`src/rtl/divider_4_bit_seq_pkg.sv`:
```
// Shared definitions for the sequential restoring divider: default width,
// iteration counter sizing and the FSM state encoding.
package divider_4_bit_seq_pkg;

    localparam int DIV_WIDTH = 4;

    // The counter has to hold the value WIDTH itself, so it needs one extra code.
    function automatic int cnt_width(input int width);
        return $clog2(width + 1);
    endfunction

    localparam int DIV_CNT_W = cnt_width(DIV_WIDTH);

    typedef enum logic {
        IDLE = 1'b0,
        CALC = 1'b1
    } div_state_t;

endpackage

```
`src/rtl/divider_4_bit_seq_if.sv`:
```
// Start/done handshake plus operand and result bus of the sequential divider.
interface divider_4_bit_seq_if
    import divider_4_bit_seq_pkg::*;
#(
    parameter int WIDTH = DIV_WIDTH
) ();

    logic             start;
    logic [WIDTH-1:0] a;
    logic [WIDTH-1:0] b;
    logic [WIDTH-1:0] quotient;
    logic [WIDTH-1:0] remainder;
    logic             done;
    logic             busy;
    logic             div_by_zero;

    modport master (
        output start, a, b,
        input  quotient, remainder, done, busy, div_by_zero
    );

    modport slave (
        input  start, a, b,
        output quotient, remainder, done, busy, div_by_zero
    );

endinterface

```
`src/rtl/divider_4_bit_seq_div_restore_step.sv`:
```
// One restoring-division iteration: shift in the next dividend bit, trial-subtract
// the divisor and keep the difference only when it does not go negative.
module div_restore_step
    import divider_4_bit_seq_pkg::*;
#(
    parameter int WIDTH = DIV_WIDTH
) (
    input  logic [WIDTH-1:0] partial_in,
    input  logic             dividend_bit,
    input  logic [WIDTH-1:0] divisor,
    output logic [WIDTH-1:0] partial_out,
    output logic             q_bit
);

    logic [WIDTH:0] shifted;
    logic [WIDTH:0] trial;

    // The stored partial is always below the divisor, so it fits in WIDTH bits;
    // only the shifted value and the trial need the extra bit, whose MSB is the sign.
    always_comb begin
        shifted     = {partial_in, dividend_bit};
        trial       = shifted - {1'b0, divisor};
        q_bit       = ~trial[WIDTH];
        partial_out = q_bit ? trial[WIDTH-1:0] : shifted[WIDTH-1:0];
    end

endmodule

```
`src/rtl/divider_4_bit_seq.sv`:
```
// Iterative unsigned restoring divider producing one quotient bit per clock
// behind a start/done handshake, with a one-cycle divide-by-zero shortcut.
module divider_4_bit_seq
    import divider_4_bit_seq_pkg::*;
#(
    parameter int WIDTH = DIV_WIDTH
) (
    input  logic                clk,
    input  logic                rst_n,
    divider_4_bit_seq_if.slave  bus
);

    localparam int CW = cnt_width(WIDTH);

    div_state_t       state;
    logic [CW-1:0]    count;
    logic [WIDTH-1:0] dividend_r;
    logic [WIDTH-1:0] divisor_r;
    logic [WIDTH-1:0] partial;
    logic [WIDTH-1:0] quo_r;
    logic             zero_pending;

    logic [WIDTH-1:0] partial_next;
    logic             q_bit;

    div_restore_step #(.WIDTH(WIDTH)) u_step (
        .partial_in   (partial),
        .dividend_bit (dividend_r[WIDTH-1]),
        .divisor      (divisor_r),
        .partial_out  (partial_next),
        .q_bit        (q_bit)
    );

    // A zero divisor stays in IDLE for one extra edge via zero_pending so its
    // result appears one cycle after acceptance; start is not taken meanwhile.
    always_ff @(posedge clk or negedge rst_n) begin
        if (!rst_n) begin
            state           <= IDLE;
            count           <= '0;
            dividend_r      <= '0;
            divisor_r       <= '0;
            partial         <= '0;
            quo_r           <= '0;
            zero_pending    <= 1'b0;
            bus.quotient    <= '0;
            bus.remainder   <= '0;
            bus.done        <= 1'b0;
            bus.busy        <= 1'b0;
            bus.div_by_zero <= 1'b0;
        end else begin
            bus.done <= 1'b0;
            case (state)
                IDLE: begin
                    if (zero_pending) begin
                        zero_pending    <= 1'b0;
                        bus.quotient    <= '1;
                        bus.remainder   <= dividend_r;
                        bus.div_by_zero <= 1'b1;
                        bus.done        <= 1'b1;
                        bus.busy        <= 1'b0;
                    end else if (bus.start) begin
                        dividend_r <= bus.a;
                        divisor_r  <= bus.b;
                        partial    <= '0;
                        quo_r      <= '0;
                        count      <= CW'(WIDTH);
                        bus.busy   <= 1'b1;
                        if (bus.b == '0) begin
                            zero_pending <= 1'b1;
                        end else begin
                            state <= CALC;
                        end
                    end
                end
                CALC: begin
                    partial    <= partial_next;
                    quo_r      <= {quo_r[WIDTH-2:0], q_bit};
                    dividend_r <= {dividend_r[WIDTH-2:0], 1'b0};
                    count      <= count - CW'(1);
                    if (count == CW'(1)) begin
                        state           <= IDLE;
                        bus.quotient    <= {quo_r[WIDTH-2:0], q_bit};
                        bus.remainder   <= partial_next;
                        bus.div_by_zero <= 1'b0;
                        bus.done        <= 1'b1;
                        bus.busy        <= 1'b0;
                    end
                end
                default: state <= IDLE;
            endcase
        end
    end

endmodule

```
`src/flat_wrapper.sv`:
```
// flat-port wrapper written by rule: the top's interface ports become plain ports
module divider_4_bit_seq_flat import divider_4_bit_seq_pkg::*;
#(
    parameter int WIDTH = DIV_WIDTH
)
  (clk, rst_n, bus_start, bus_a, bus_b, bus_quotient, bus_remainder, bus_done, bus_busy, bus_div_by_zero);
  divider_4_bit_seq_if #(.WIDTH(WIDTH)) bus_i ();
  input  logic clk;
  input  logic rst_n;
  input wire logic [$bits(bus_i.start)-1:0] bus_start;
  input wire logic [$bits(bus_i.a)-1:0] bus_a;
  input wire logic [$bits(bus_i.b)-1:0] bus_b;
  output wire logic [$bits(bus_i.quotient)-1:0] bus_quotient;
  output wire logic [$bits(bus_i.remainder)-1:0] bus_remainder;
  output wire logic [$bits(bus_i.done)-1:0] bus_done;
  output wire logic [$bits(bus_i.busy)-1:0] bus_busy;
  output wire logic [$bits(bus_i.div_by_zero)-1:0] bus_div_by_zero;
  assign bus_i.start = bus_start;
  assign bus_i.a = bus_a;
  assign bus_i.b = bus_b;
  assign bus_quotient = bus_i.quotient;
  assign bus_remainder = bus_i.remainder;
  assign bus_done = bus_i.done;
  assign bus_busy = bus_i.busy;
  assign bus_div_by_zero = bus_i.div_by_zero;
  divider_4_bit_seq #(.WIDTH(WIDTH)) u_core (.clk(clk), .rst_n(rst_n), .bus(bus_i));
endmodule
```
`config.mk`:
```
export PLATFORM = ihp-sg13g2
export DESIGN_NAME = divider_4_bit_seq_flat
export DESIGN_NICKNAME = d
export VERILOG_FILES = /design/src/rtl/divider_4_bit_seq_pkg.sv /design/src/rtl/divider_4_bit_seq_if.sv /design/src/rtl/divider_4_bit_seq_div_restore_step.sv /design/src/rtl/divider_4_bit_seq.sv /design/src/flat_wrapper.sv
export SDC_FILE = /design/constraint.sdc
export NUM_CORES = 1
export LEC_CHECK = 0
export BUFFER_PORTS_ARGS = -buffer_cell sg13g2_buf_4
export CORE_MARGIN = 20
export CORE_UTILIZATION = 62
export CTS_CLUSTER_DIAMETER = 80
export DETAILED_ROUTE_END_ITERATION = 6
export GPL_ROUTABILITY_DRIVEN = 1
export GPL_TIMING_DRIVEN = 0
export PLACE_DENSITY = 0.87
export SLEW_MARGIN = 20
export SYNTH_ARGS = -nofsm -noshare
export SYNTH_HDL_FRONTEND = slang
export SYNTH_HIERARCHICAL = 1
export SYNTH_SLANG_ARGS = --single-unit
```
`constraint.sdc`:
```
create_clock -name clk -period 2.2 [get_ports clk]
set_clock_uncertainty 0.15 [all_clocks]
set_input_delay 0.11 -clock clk [delete_from_list [all_inputs] [get_ports clk]]
set_output_delay 0.11 -clock clk [all_outputs]
set_load 0.01 [all_outputs]
```
# Yosys cells after proc, flatten, opt, wreduce, memory -nomap -nowiden
# Cells that the tools add are included.
[word_totals]
ff_bits = 31
in_bits = 11
output_inout_bits = 11
word_cells = 62
[op_classes]
add_sub_neg = 2
eq_ne = 6
mux = 34
n_bitwise = 3
n_reduce_logical = 5
[ops]
columns = ["operator", "count"]
rows = [
  ["4-bit 2-to-1 mux", 9],
  ["4-bit one-hot mux with 2 select lines", 4],
  ["1-bit 2-to-1 mux", 13],
  ["3-bit one-hot mux with 2 select lines", 2],
  ["1-bit one-hot mux with 2 select lines", 4],
  ["3-bit 2-to-1 mux", 2],
  ["2-bit inequality test (second input constant)", 3],
  ["2-bit AND reduction", 3],
  ["5-bit by 4-bit subtractor with 5-bit output", 1],
  ["4-bit logical NOT", 1],
  ["3-bit by 1-bit == test with 1-bit output (second input constant)", 1],
  ["3-bit by 2-bit inequality test with 1-bit output (second input constant)", 1],
  ["1-bit inverter", 3],
  ["3-bit AND reduction", 1],
  ["3-bit by 1-bit subtractor with 3-bit output (second input constant)", 1],
  ["2-bit by 1-bit inequality test with 1-bit output (second input constant)", 1],
]

# Depth between registers and ports, before layout
# Gate-level depths: netlist of the first run.
[depth]
ltp_word = 5
ltp_mapped = 9
depth_no_buf = 9

# Cells and area by module
# The synthesis of the first run kept the hierarchy.
[by_module_without_submodules]
columns = ["module", "n_inst", "cells_per_inst", "area_each_um2", "seq_area_each_um2"]
rows = [
  ["divider_4_bit_seq", 1, 122, 2578.2, 1518.7],
  ["div_restore_step", 1, 39, 395.5, 0.0],
]

# Least setup slack after synthesis of the first run
# Ideal clock, no wire load.
[synth_timing]
kind = "register to register"
startpoint = "register u_core.divisor_r[1]"
endpoint = "register, netlist name u_core/bus.remainder[1]"
setup_ps = 122
arrival_ps = 1216
t_required_ps = 1928
slack_ps = 713
path_stages_with_launch = 10
path_buffers = 0
synth_period_minus_slack_ps = 1487
path_cell_list = "dfrbpq_1 -> nor2b_1 -> a221oi_1 -> and4_1 -> or3_2 -> nand3_1 -> xnor2_1 -> and2_1 -> a21o_1 -> mux2_1"
[synth_between]
elab_chain_cells = 4
[synth_rtl]
columns = ["item", "line_no", "text"]
rows = [
  ["from (decl)", "divider_4_bit_seq.sv:18", "logic [WIDTH-1:0] divisor_r;"],
  ["from (signal assigned)", "divider_4_bit_seq.sv:63", "divisor_r <= bus.b;"],
  ["5-bit by 4-bit subtractor with 5-bit output", "divider_4_bit_seq_div_restore_step.sv:22", "trial = shifted - {1'b0, divisor};"],
  ["4-bit 2-to-1 mux", "divider_4_bit_seq_div_restore_step.sv:24", "partial_out = q_bit ? trial[WIDTH-1:0] : shifted[WIDTH-1:0];"],
  ["net u_core.partial_next[1]", "divider_4_bit_seq.sv:23", "logic [WIDTH-1:0] partial_next;"],
  ["4-bit 2-to-1 mux", "divider_4_bit_seq.sv:80", "if (count == CW'(1)) begin"],
  ["4-bit one-hot mux with 2 select lines", "divider_4_bit_seq.sv:52", "case (state)"],
]
# The timed path passes the listed nets, and every way through them passes these cells. The select of a mux whose other input is x is not followed.
# A chain may end at the register's enable or synchronous reset.

# Worst setup path in the final report of the first run
[layout_timing]
startpoint = "register u_core.partial[0]"
endpoint = "register, netlist name u_core/bus.remainder[1]"
[layout_between]
elab_chain_cells = 4
[layout_rtl]
columns = ["item", "line_no", "text"]
rows = [
  ["from (decl)", "divider_4_bit_seq.sv:19", "logic [WIDTH-1:0] partial;"],
  ["from (signal assigned)", "divider_4_bit_seq.sv:76", "partial <= partial_next;"],
  ["5-bit by 4-bit subtractor with 5-bit output", "divider_4_bit_seq_div_restore_step.sv:22", ""],
  ["4-bit 2-to-1 mux (*)", "divider_4_bit_seq_div_restore_step.sv:24", ""],
  ["net u_core.partial_next[1]", "divider_4_bit_seq.sv:23", ""],
  ["4-bit 2-to-1 mux (*)", "divider_4_bit_seq.sv:80", ""],
  ["4-bit one-hot mux with 2 select lines (*)", "divider_4_bit_seq.sv:52", ""],
]
# The timed path passes the listed nets; every way through them passes the cells marked *. The select of a mux whose other input is x is not followed.

==> results of run 1 <==
-- state kept, by name, summed over array words and instances, names as in the netlist --
signal,flops
u_core/bus.busy,1
u_core/partial,4
u_core/count,3
u_core/bus.quotient,4
u_core/dividend_r,4
u_core/state,1
u_core/bus.remainder,4
u_core/quo_r,3
u_core/zero_pending,1
u_core/bus.div_by_zero,1
u_core/divisor_r,4
u_core/bus.done,1
-- kinds of logic after synthesis --
group	count (synthesis)
mux	15
simple gates	60
xor+xnor	6
flops	31
buf+inv	14
compound gates	35
-- worst max-delay path by stage --
stage,startpoint,slack [ps],to,depth (start not counted)
2_1_floorplan,u_core/divisor_r[1],710,u_core/bus.remainder[1],9
5_1_grt,u_core/partial[0],360,u_core/bus.remainder[1],9
3_5_place_dp,u_core/divisor_r[1],530,u_core/bus.remainder[1],9
3_3_place_gp,u_core/divisor_r[1],600,u_core/bus.remainder[1],9
6_report,u_core/partial[0],450,u_core/bus.remainder[1],9
4_1_cts,u_core/divisor_r[1],510,u_core/bus.remainder[1],9
-- worst min-delay path, delay by kind of cell --
family                 cells  cell delay, ps
muxes                      2             180
buffers and inverters      1              70
-- layer usage --
layer / track usage, % / routed length, um / share of wire, %
Metal2: 17.8 / 3020 / 55
Metal3: 9.31 / 2180 / 40
Metal4: 0.440 / 277 / 5.1
Metal5: 0 / 5 / 0.091
-- where the power goes --
part | internal, W | switching, W | total [W]
logic | 0.000521 | 0.000432 | 0.000953
registers | 0.00108 | 0.000138 | 0.00122
clock network | 0.0000815 | 0.000123 | 0.000205
-- stage by stage --
step                util [%]  instance area [sq um]  total power, W
floorplan                  -                   2970         0.00186
detailed placement      76.1                   3360         0.00215
CTS                     80.0                   3530         0.00236
finish                  80.0                   3530         0.00238
global route            80.0                   3530         0.00249
global placement        74.3                   3280         0.00208
-- synth_stat cells, drive strengths merged --
cell / count / area share, %
nor4: 5 / 1.8
nand3: 4 / 1.2
o21ai: 11 / 3.4
mux2: 15 / 9.2
and3: 1 / 0.43
xnor2: 5 / 2.4
a21oi: 5 / 1.5
buf: 8 / 3.7
nor2b: 8 / 2.7
or3: 1 / 0.49
and2: 12 / 3.7
nor3: 9 / 2.7
a22oi: 3 / 1.1
nand2: 5 / 1.2
xor2: 1 / 0.49
a221oi: 1 / 0.49
inv: 6 / 1.2
nand2b: 10 / 3.2
and4: 1 / 0.49
dfrbpq: 31 / 51
nor2: 4 / 1.1
a21o: 15 / 6.4
-- cell type report --
| class | instances | area, sq um | area share, % |
|---|---|---|---|
| sequential | 31 | 1520 | 43.1 |
| multi-input combinational | 116 | 1310 | 37.1 |
| timing repair buffer | 37 | 466 | 13.2 |
| buffer | 8 | 111 | 3.14 |
| clock buffer | 9 | 81.6 | 2.31 |
| inverter | 6 | 34.5 | 0.977 |
| clock inverter | 1 | 5.44 | 0.154 |
==> run summary, run 1 <==
Status: completed
Final HPWL DP: 4010 um
Leakage power: 83.4 nW
Post-synthesis mux area share: 9.15%
DRT antenna net count: 0
Place WS: 533 ps
Vias: 1365
Setup WS post-layout: 451 ps
Post-DR wirelength/cell: 26.3 um
Final period util: 79.5%
Compound-Gate Fraction of Synth Area: 12.9%
Antenna Cells: 0
Slew headroom: 87.2%
H-Tree Depth: 3
Synth-to-layout area growth: 18.6%
Distinct cells, synth: 29
Crit Path Category: reg2reg
Syn nets: 172
Fill count: 165
Sequential share of the synthesized area: 51.1%
CP Cell Sequence: nor2b_1 > a221oi_1 > and4_1 > or3_2 > nand3_1 > xnor2_1 > and2_1 > a21o_1 > mux2_1
Startpoint Class: flip-flop
Simple-Gate Fraction of Synth Area: 19.1%
N_taps: 0
Vias per cell: 6.56
CP max stage cell: dfrbpq_1
RR Startpoint: u_core/partial[0]
Setup TNS: 0 ps
Yosys reg bits: 31
Total global routing overflow: 0
Num CTS Buffers: 9
Reg2Reg Depth: 9
Detailed Routing Iterations Pass 1: 4
I/O pin count: 22
YS warnings: 5
Max Cap Viol: 0
Clock transition at the registers of the reported paths: 50 ps
GPL Wtd Cong: 0.513
Die H: 109 um
Final hold violation count: 0
Largest family of logic cells by synthesized area: simple AND/OR/NAND/NOR gates
CP Data Required Time: 2160 ps
Root Driver: buf_2
Buf+Inv Stages, Crit Path: 0
Share of layout cells above drive strength 1: 20.7%
Worst hold margin: 34.5 ps
Post-synthesis xor/xnor area fraction: 2.93%
Worst-Skew Late Latency: 230 ps
Power density over the cells: 673 nW/um^2
Initial Utilization: 67.4%
First-pass GRT wire length: 8730 um
Slew @ Worst Pin: 320 ps
Worst hold path class: in2reg
Crit path DAT: 1710 ps
Row Count: 17
Crit Path Max Fanout: 7
Commonest cells after routing, fill and taps aside: dfrbpq_1 (31), buf_4 (23), a21o_1 (15), mux2_1 (15)
Slew Viols, Final: 0
Post-synthesis instance area: 2970 sq um
Max clock buf depth: 2
# port buffers: 21
Post-CTS Setup Bufs: 0
Commonest non-fill, non-tap cell in the layout: dfrbpq_1
Vias in the first global route: 1380
# clock sinks: 31
Hold path depth: 3
Nets@finish: 220
Worst R2R Setup Slack: 450 ps
Hold_buf cts: 5
Fmax: 572 MHz
Count of non-filler cells in the finished layout: 208
Mapped Avg Cell Area: 18.5 sq um
Die X: 109 um
Initial DRC count: 110
Tmin final: 1750 ps
CP delay by family, top: simple AND/OR/NAND/NOR gates
Largest net degree at the start of global routing: 9
Max IR drop VDD: 6850 uV
Initial antenna violation count: 0
CTS tree: built
Placed Cells: 193
Gr usage total: 6.61%
Post_cts resized: 0
Post-Route WL: 5480 um
Max incr delay on CP: 270 ps
CP Capture Type: flip-flop
Max-fanout violation count: 0
Post-synthesis cell count: 161
DRC errors left: 0
Worst R2R End: u_core/bus.remainder[1]
Hold endpoint: u_core/dividend_r[2]
Hold_sp: bus_a[2]
Core area: 4410 sq um
RSZ-0062 raised after global routing: no
Die Area: 11900 sq um
# setup viols final: 0
Note: power is estimated with default switching activity, not from simulation.
==> run 2: changes to the inputs <==
- CORE_UTILIZATION: 62 -> 52
- PLACE_DENSITY: 0.87 -> 0.77
- clock period: 2.2 -> 1.55 ns (I/O delays scaled with it)
==> run summary, run 2 (synthesized netlist as in run 1, its figures left out) <==
Hold endpoint: u_core/dividend_r[2]
Core area: 5410 sq um
Reg2Reg Depth: 11
Die X: 116 um
Vias in the first global route: 1353
Worst hold margin: 18.5 ps
Setup TNS: -201 ps
# port buffers: 21
Die H: 116 um
Power density over the cells: 966 nW/um^2
Fmax: 615 MHz
Worst hold path class: in2reg
Leakage power: 133 nW
Worst-Skew Late Latency: 210 ps
Vias per cell: 6.19
Post-DR wirelength/cell: 25.4 um
Fill count: 243
Design area: 3760 sq um
Die Area: 13400 sq um
CP delay by family, top: simple AND/OR/NAND/NOR gates
Hold_sp: bus_a[2]
Placed Cells: 193
Count of non-filler cells in the finished layout: 226
Max incr delay on CP: 190 ps
CP max stage cell: dfrbpq_2
Clock transition at the registers of the reported paths: 40 ps
Crit path top cell by count: buf_1
Initial antenna violation count: 0
Worst R2R Setup Slack: -70 ps
Max Cap Viol: 0
H-Tree Depth: 3
Slew headroom: 89.5%
GPL Wtd Cong: 0.498
Failing checks: setup timing
Gr usage total: 6.06%
Crit Path Category: reg2reg
Share of layout cells above drive strength 1: 23.9%
Buf+Inv Stages, Crit Path: 2
Row Count: 19
Placed inst area: 3360 sq um
Num CTS Buffers: 9
Total global routing overflow: 0
Setup WS post-layout: -74.7 ps
Initial Utilization: 54.9%
CP Capture Type: flip-flop
Synth-to-layout area growth: 26.3%
CP Data Required Time: 1500 ps
Hold path depth: 3
Root Driver: buf_4
Vias: 1399
Slew @ Worst Pin: 263 ps
Crit path DAT: 1570 ps
DRC errors left: 0
I/O pin count: 22
Worst R2R End: u_core/bus.remainder[2]
First-pass GRT wire length: 8820 um
RR Startpoint: u_core/divisor_r[0]
# setup viols final: 4
Metal2 WL: 3120 um
Initial DRC count: 48
Max IR drop VDD: 7330 uV
Startpoint Class: flip-flop
Final period util: 105%
Final HPWL DP: 3920 um
Commonest cells after routing, fill and taps aside: buf_4 (32), buf_1 (28), dfrbpq_1 (25)
RSZ-0062 raised after global routing: yes
Core Util, Final: 69.4%
Post-Route WL: 5740 um
Max clock buf depth: 2
Detailed Routing Iterations Pass 1: 4
Final hold violation count: 0
Max-fanout violation count: 0
Crit Path Max Fanout: 5
Status: finished with violations
Antenna Cells: 0
DRT antenna net count: 0
Commonest non-fill, non-tap cell in the layout: buf_4
Largest net degree at the start of global routing: 9
Nets@finish: 238
N_taps: 0
Metal3 wire len: 2350 um
Tmin final: 1620 ps
# clock sinks: 31
CTS tree: built
CP Cell Sequence: nor2b_2 > buf_1 > buf_1 > nor2b_1 > o21ai_1 > xnor2_1 > nand2_1 > a22oi_1 > and2_2 > a21o_1 > mux2_1
WL Metal4: 248 um
Slew Viols, Final: 0
-- run 2: cell type report --
cell class	count	area, sq um	share of cell area, %
clock buffers	9	131	3.48
plain buffers	8	111	2.95
inverters	6	34.5	0.918
repair buffers	55	615	16.4
clock inverters	1	5.44	0.145
flip-flops and latches	31	1530	40.7
multi-input cells	116	1330	35.4
-- run 2: metal layers --
| layer | part of all wire, % | up-vias | global-route usage [%] |
|---|---|---|---|
| Metal5 | 0.19 | - | 0 |
| Metal4 | 4.3 | 3 | 0 |
| Metal3 | 41 | 45 | 8.50 |
| Metal2 | 54 | 632 | 16.9 |
| Metal1 | - | 719 | - |
-- run 2: timing repair --
| item | CTS | global route |
|---|---|---|
| endpoints found under the setup margin | 4 | 8 |
| hold buffers | 6 | 1 |
| hold endpoints to repair | 8 | 1 |
| pin swaps | 10 | 9 |
| setup buffers | 8 | 9 |
| resized for setup | 6 | 5 |
-- run 2: where the power goes --
part / internal (W) / total [W] / switching (W)
Clock: 0.000214 / 0.000399 / 0.000185
Sequential: 0.00155 / 0.00173 / 0.000181
Combinational: 0.000828 / 0.00150 / 0.000670
-- run 2: worst max-delay path by stage --
stage	cells past startpoint	slack, ps	to	start
2_1_floorplan	9	60	u_core/bus.remainder[1]	u_core/divisor_r[1]
3_3_place_gp	9	-50	u_core/bus.remainder[1]	u_core/divisor_r[1]
3_5_place_dp	9	-130	u_core/bus.remainder[1]	u_core/partial[0]
4_1_cts	9	-50	u_core/bus.remainder[1]	u_core/divisor_r[0]
5_1_grt	11	-150	u_core/bus.remainder[2]	u_core/divisor_r[0]
6_report	11	-70	u_core/bus.remainder[2]	u_core/divisor_r[0]
-- run 2: per-stage QoR --
step	total power (W)	setup WS (ps)
6_report	0.00363	-74.7
2_1_floorplan	0.00264	62.6
3_5_place_dp	0.00305	-134
5_1_grt	0.00383	-153
4_1_cts	0.00354	-52.5
3_3_place_gp	0.00296	-47.0
-- run 2: worst register-to-register path: stages (launching register included) --
cell and delay, ps:
dfrbpq_2 190, nor2b_2 150, buf_1 110, buf_1 90, nor2b_1 120, o21ai_1 90
xnor2_1 130, nand2_1 70, a22oi_1 90, and2_2 130, a21o_1 80, mux2_1 90
==> run 3: changes to the inputs <==
- CELL_PAD_IN_SITES_DETAIL_PLACEMENT: unset -> 2
- CELL_PAD_IN_SITES_GLOBAL_PLACEMENT: unset -> 2
- CORE_ASPECT_RATIO: unset -> 1.5
- CORE_UTILIZATION: 52 -> 34
- PLACE_DENSITY: 0.77 -> unset
- PLACE_DENSITY_LB_ADDON: unset -> 0.1
- SYNTH_HIERARCHICAL: 1 -> unset
==> run summary, run 3 <==
CP Cell Sequence: nand2b_2 > a221oi_1 > a21oi_2 > xnor2_1 > buf_8 > a21o_1 > nand4_1
Initial antenna violation count: 0
Largest cells by area after synthesis: dfrbpq_1 (51%), mux2_1 (4.9%), nor2_1 (4.9%)
Status: completed
Tmin final: 1460 ps
Gr usage total: 5.81%
Main synth FF type: dfrbpq_1
N_taps: 0
Antenna Cells: 0
Syn nets: 192
Max Cap Viol: 0
Max IR drop VDD: 10600 uV
# port buffers: 21
Worst-Skew Late Latency: 230 ps
Sequential share of the synthesized area: 51.1%
RSZ-0062 raised after global routing: no
Max incr delay on CP: 260 ps
Total global routing overflow: 0
Most common cell in the synthesized netlist: dfrbpq_1
DRC errors left: 0
Clock transition at the registers of the reported paths: 40 ps
CP max stage cell: dfrbpq_1
Vias in the first global route: 1637
Initial DRC count: 76
Core Util, Final: 44.1%
Crit path DAT: 1400 ps
Multi-input gate area: 1290 sq um
Final period util: 94.0%
Detailed Routing Iterations Pass 1: 4
Cell accounting for the most synthesized area: dfrbpq_1
Synth-to-layout area growth: 23.5%
Vias per cell: 6.26
Post-synthesis cell count: 181
I/O pin count: 22
Die H: 154 um
CP Capture Type: flip-flop
Startpoint Class: flip-flop
Commonest cells after routing, fill and taps aside: buf_4 (31), dfrbpq_1 (30), inv_1 (20), nor2_1 (20), o21ai_1 (15)
Slew Viols, Final: 0
Fmax: 687 MHz
Leakage power: 306 nW
First-pass GRT wire length: 11000 um
Post-synthesis instance area: 2970 sq um
Slew headroom: 90.1%
Slew @ Worst Pin: 248 ps
CP Data Required Time: 1500 ps
Mapped Avg Cell Area: 16.4 sq um
H-Tree Depth: 3
Top cells by count, synth: dfrbpq_1 (31), nor2_1 (20), inv_1 (19)
Root Driver: buf_4
Worst hold path class: in2reg
Max clock buf depth: 2
Row Count: 29
Num CTS Buffers: 9
Power density over the cells: 997 nW/um^2
Max-fanout violation count: 0
Fill count: 553
Register Area: 1520 sq um
Nets@finish: 245
# setup viols final: 0
Vias: 1459
Largest net degree at the start of global routing: 9
Initial Utilization: 35.7%
Crit Path Category: reg2reg
Final HPWL DP: 5420 um
Share of the synthesized area in the top cell type: 51.1%
# clock sinks: 31
Post-Route WL: 7010 um
Crit Path Max Fanout: 7
Placed inst area: 3350 sq um
YS warnings: 1
Core area: 8310 sq um
Share of layout cells above drive strength 1: 18.0%
Die Area: 18000 sq um
Post-DR wirelength/cell: 30.1 um
Commonest non-fill, non-tap cell in the layout: buf_4
Design area: 3670 sq um
DRT antenna net count: 0
Yosys reg bits: 31
Final hold violation count: 0
Distinct cells, synth: 25
GPL Wtd Cong: 0.484
CTS tree: built
Die X: 116 um
==> run 3: cell types whose count changed after synthesis, moves of 4 or more <==
cell	before	now
a21o_1	15	6
a21oi_1	5	13
a221oi_1	1	5
a22oi_1	3	12
and2_1	12	2
buf_1	1	5
inv_1	5	19
mux2_1	15	8
nand2_1	5	10
nor2_1	3	20
nor3_1	9	0
nor4_1	5	1
o21ai_1	11	15
==> run 3: worst paths after layout <==
kind / from / to / slack (ps) / cells past startpoint
max: u_core.dividend_r[3] / u_core.bus.remainder[0] / 90 / 7
min reg2reg: u_core.bus.remainder[1] / u_core.bus.remainder[1] / 150 / 2
max reg2reg: u_core.dividend_r[3] / u_core.bus.remainder[0] / 90 / 7
min in group asynchronous: rst_n / u_core.partial[2] / 250 / 2
min: bus_start / u_core.partial[3] / 100 / 4
max in group asynchronous: rst_n / u_core.bus.remainder[0] / 420 / 4
==> run 3: stage by stage <==
stage                     setup slack, ps  power (W)  TNS (ps)  std cells  hold WS, ps
final                                93.7    0.00366         0        233         97.5
after global routing                 5.88    0.00390         0        233         75.8
after CTS                            40.5    0.00367         0        232         84.5
after detailed placement            -72.0    0.00315      -125        212          102
after global placement              -3.55    0.00303     -3.55        202         96.4
after floorplan                       245    0.00262         0        181         23.1
==> run 3: layout make-up <==
class,count,area share [%]
plain buffers,6,1.38
multi-input cells,124,35.2
inverters,20,3.02
flip-flops and latches,31,41.4
clock buffers,9,3.56
repair buffers,42,15.3
clock inverters,1,0.148
==> run 3: per-layer routing <==
metal,GRT usage (%),vias up,routed length [um]
Metal2,17.0,683,4300
Metal1,-,757,-
Metal5,0,-,1
Metal3,7.57,17,2530
Metal4,0,2,172
==> run 3: worst max-delay path: cells and delay by family (launching register included) <==
family,cells,cell delay [ps]
compound gates,3,400
simple gates,2,280
buf+inv,1,110
xor+xnor,1,120
flops,1,260
==> run 3: cell families after synthesis <==
logic type	after synthesis	synth area share (%)
muxes	9	5.56
and+or+nand+nor	56	16.0
xor gates and xnor gates	7	3.42
AOI/OAI and AO/OA	52	18.4
DFF	31	51.1
buffers and inverters	26	5.44
==> run 3: repair_timing <==
action                                  4_1_cts  5_1_grt
hold endpoints to repair                     11        0
endpoints found under the setup margin        5        4
setup buffers                                 1        1
pin swaps                                     1        1
hold buffers                                  9        0
gates resized for setup                       0        4
==> run 3: power by group <==
| part | internal, W | switching (W) | total (W) |
|---|---|---|---|
| sequential | 0.00156 | 0.000227 | 0.00179 |
| clock | 0.000214 | 0.000202 | 0.000416 |
| combinational | 0.000703 | 0.000751 | 0.00145 |
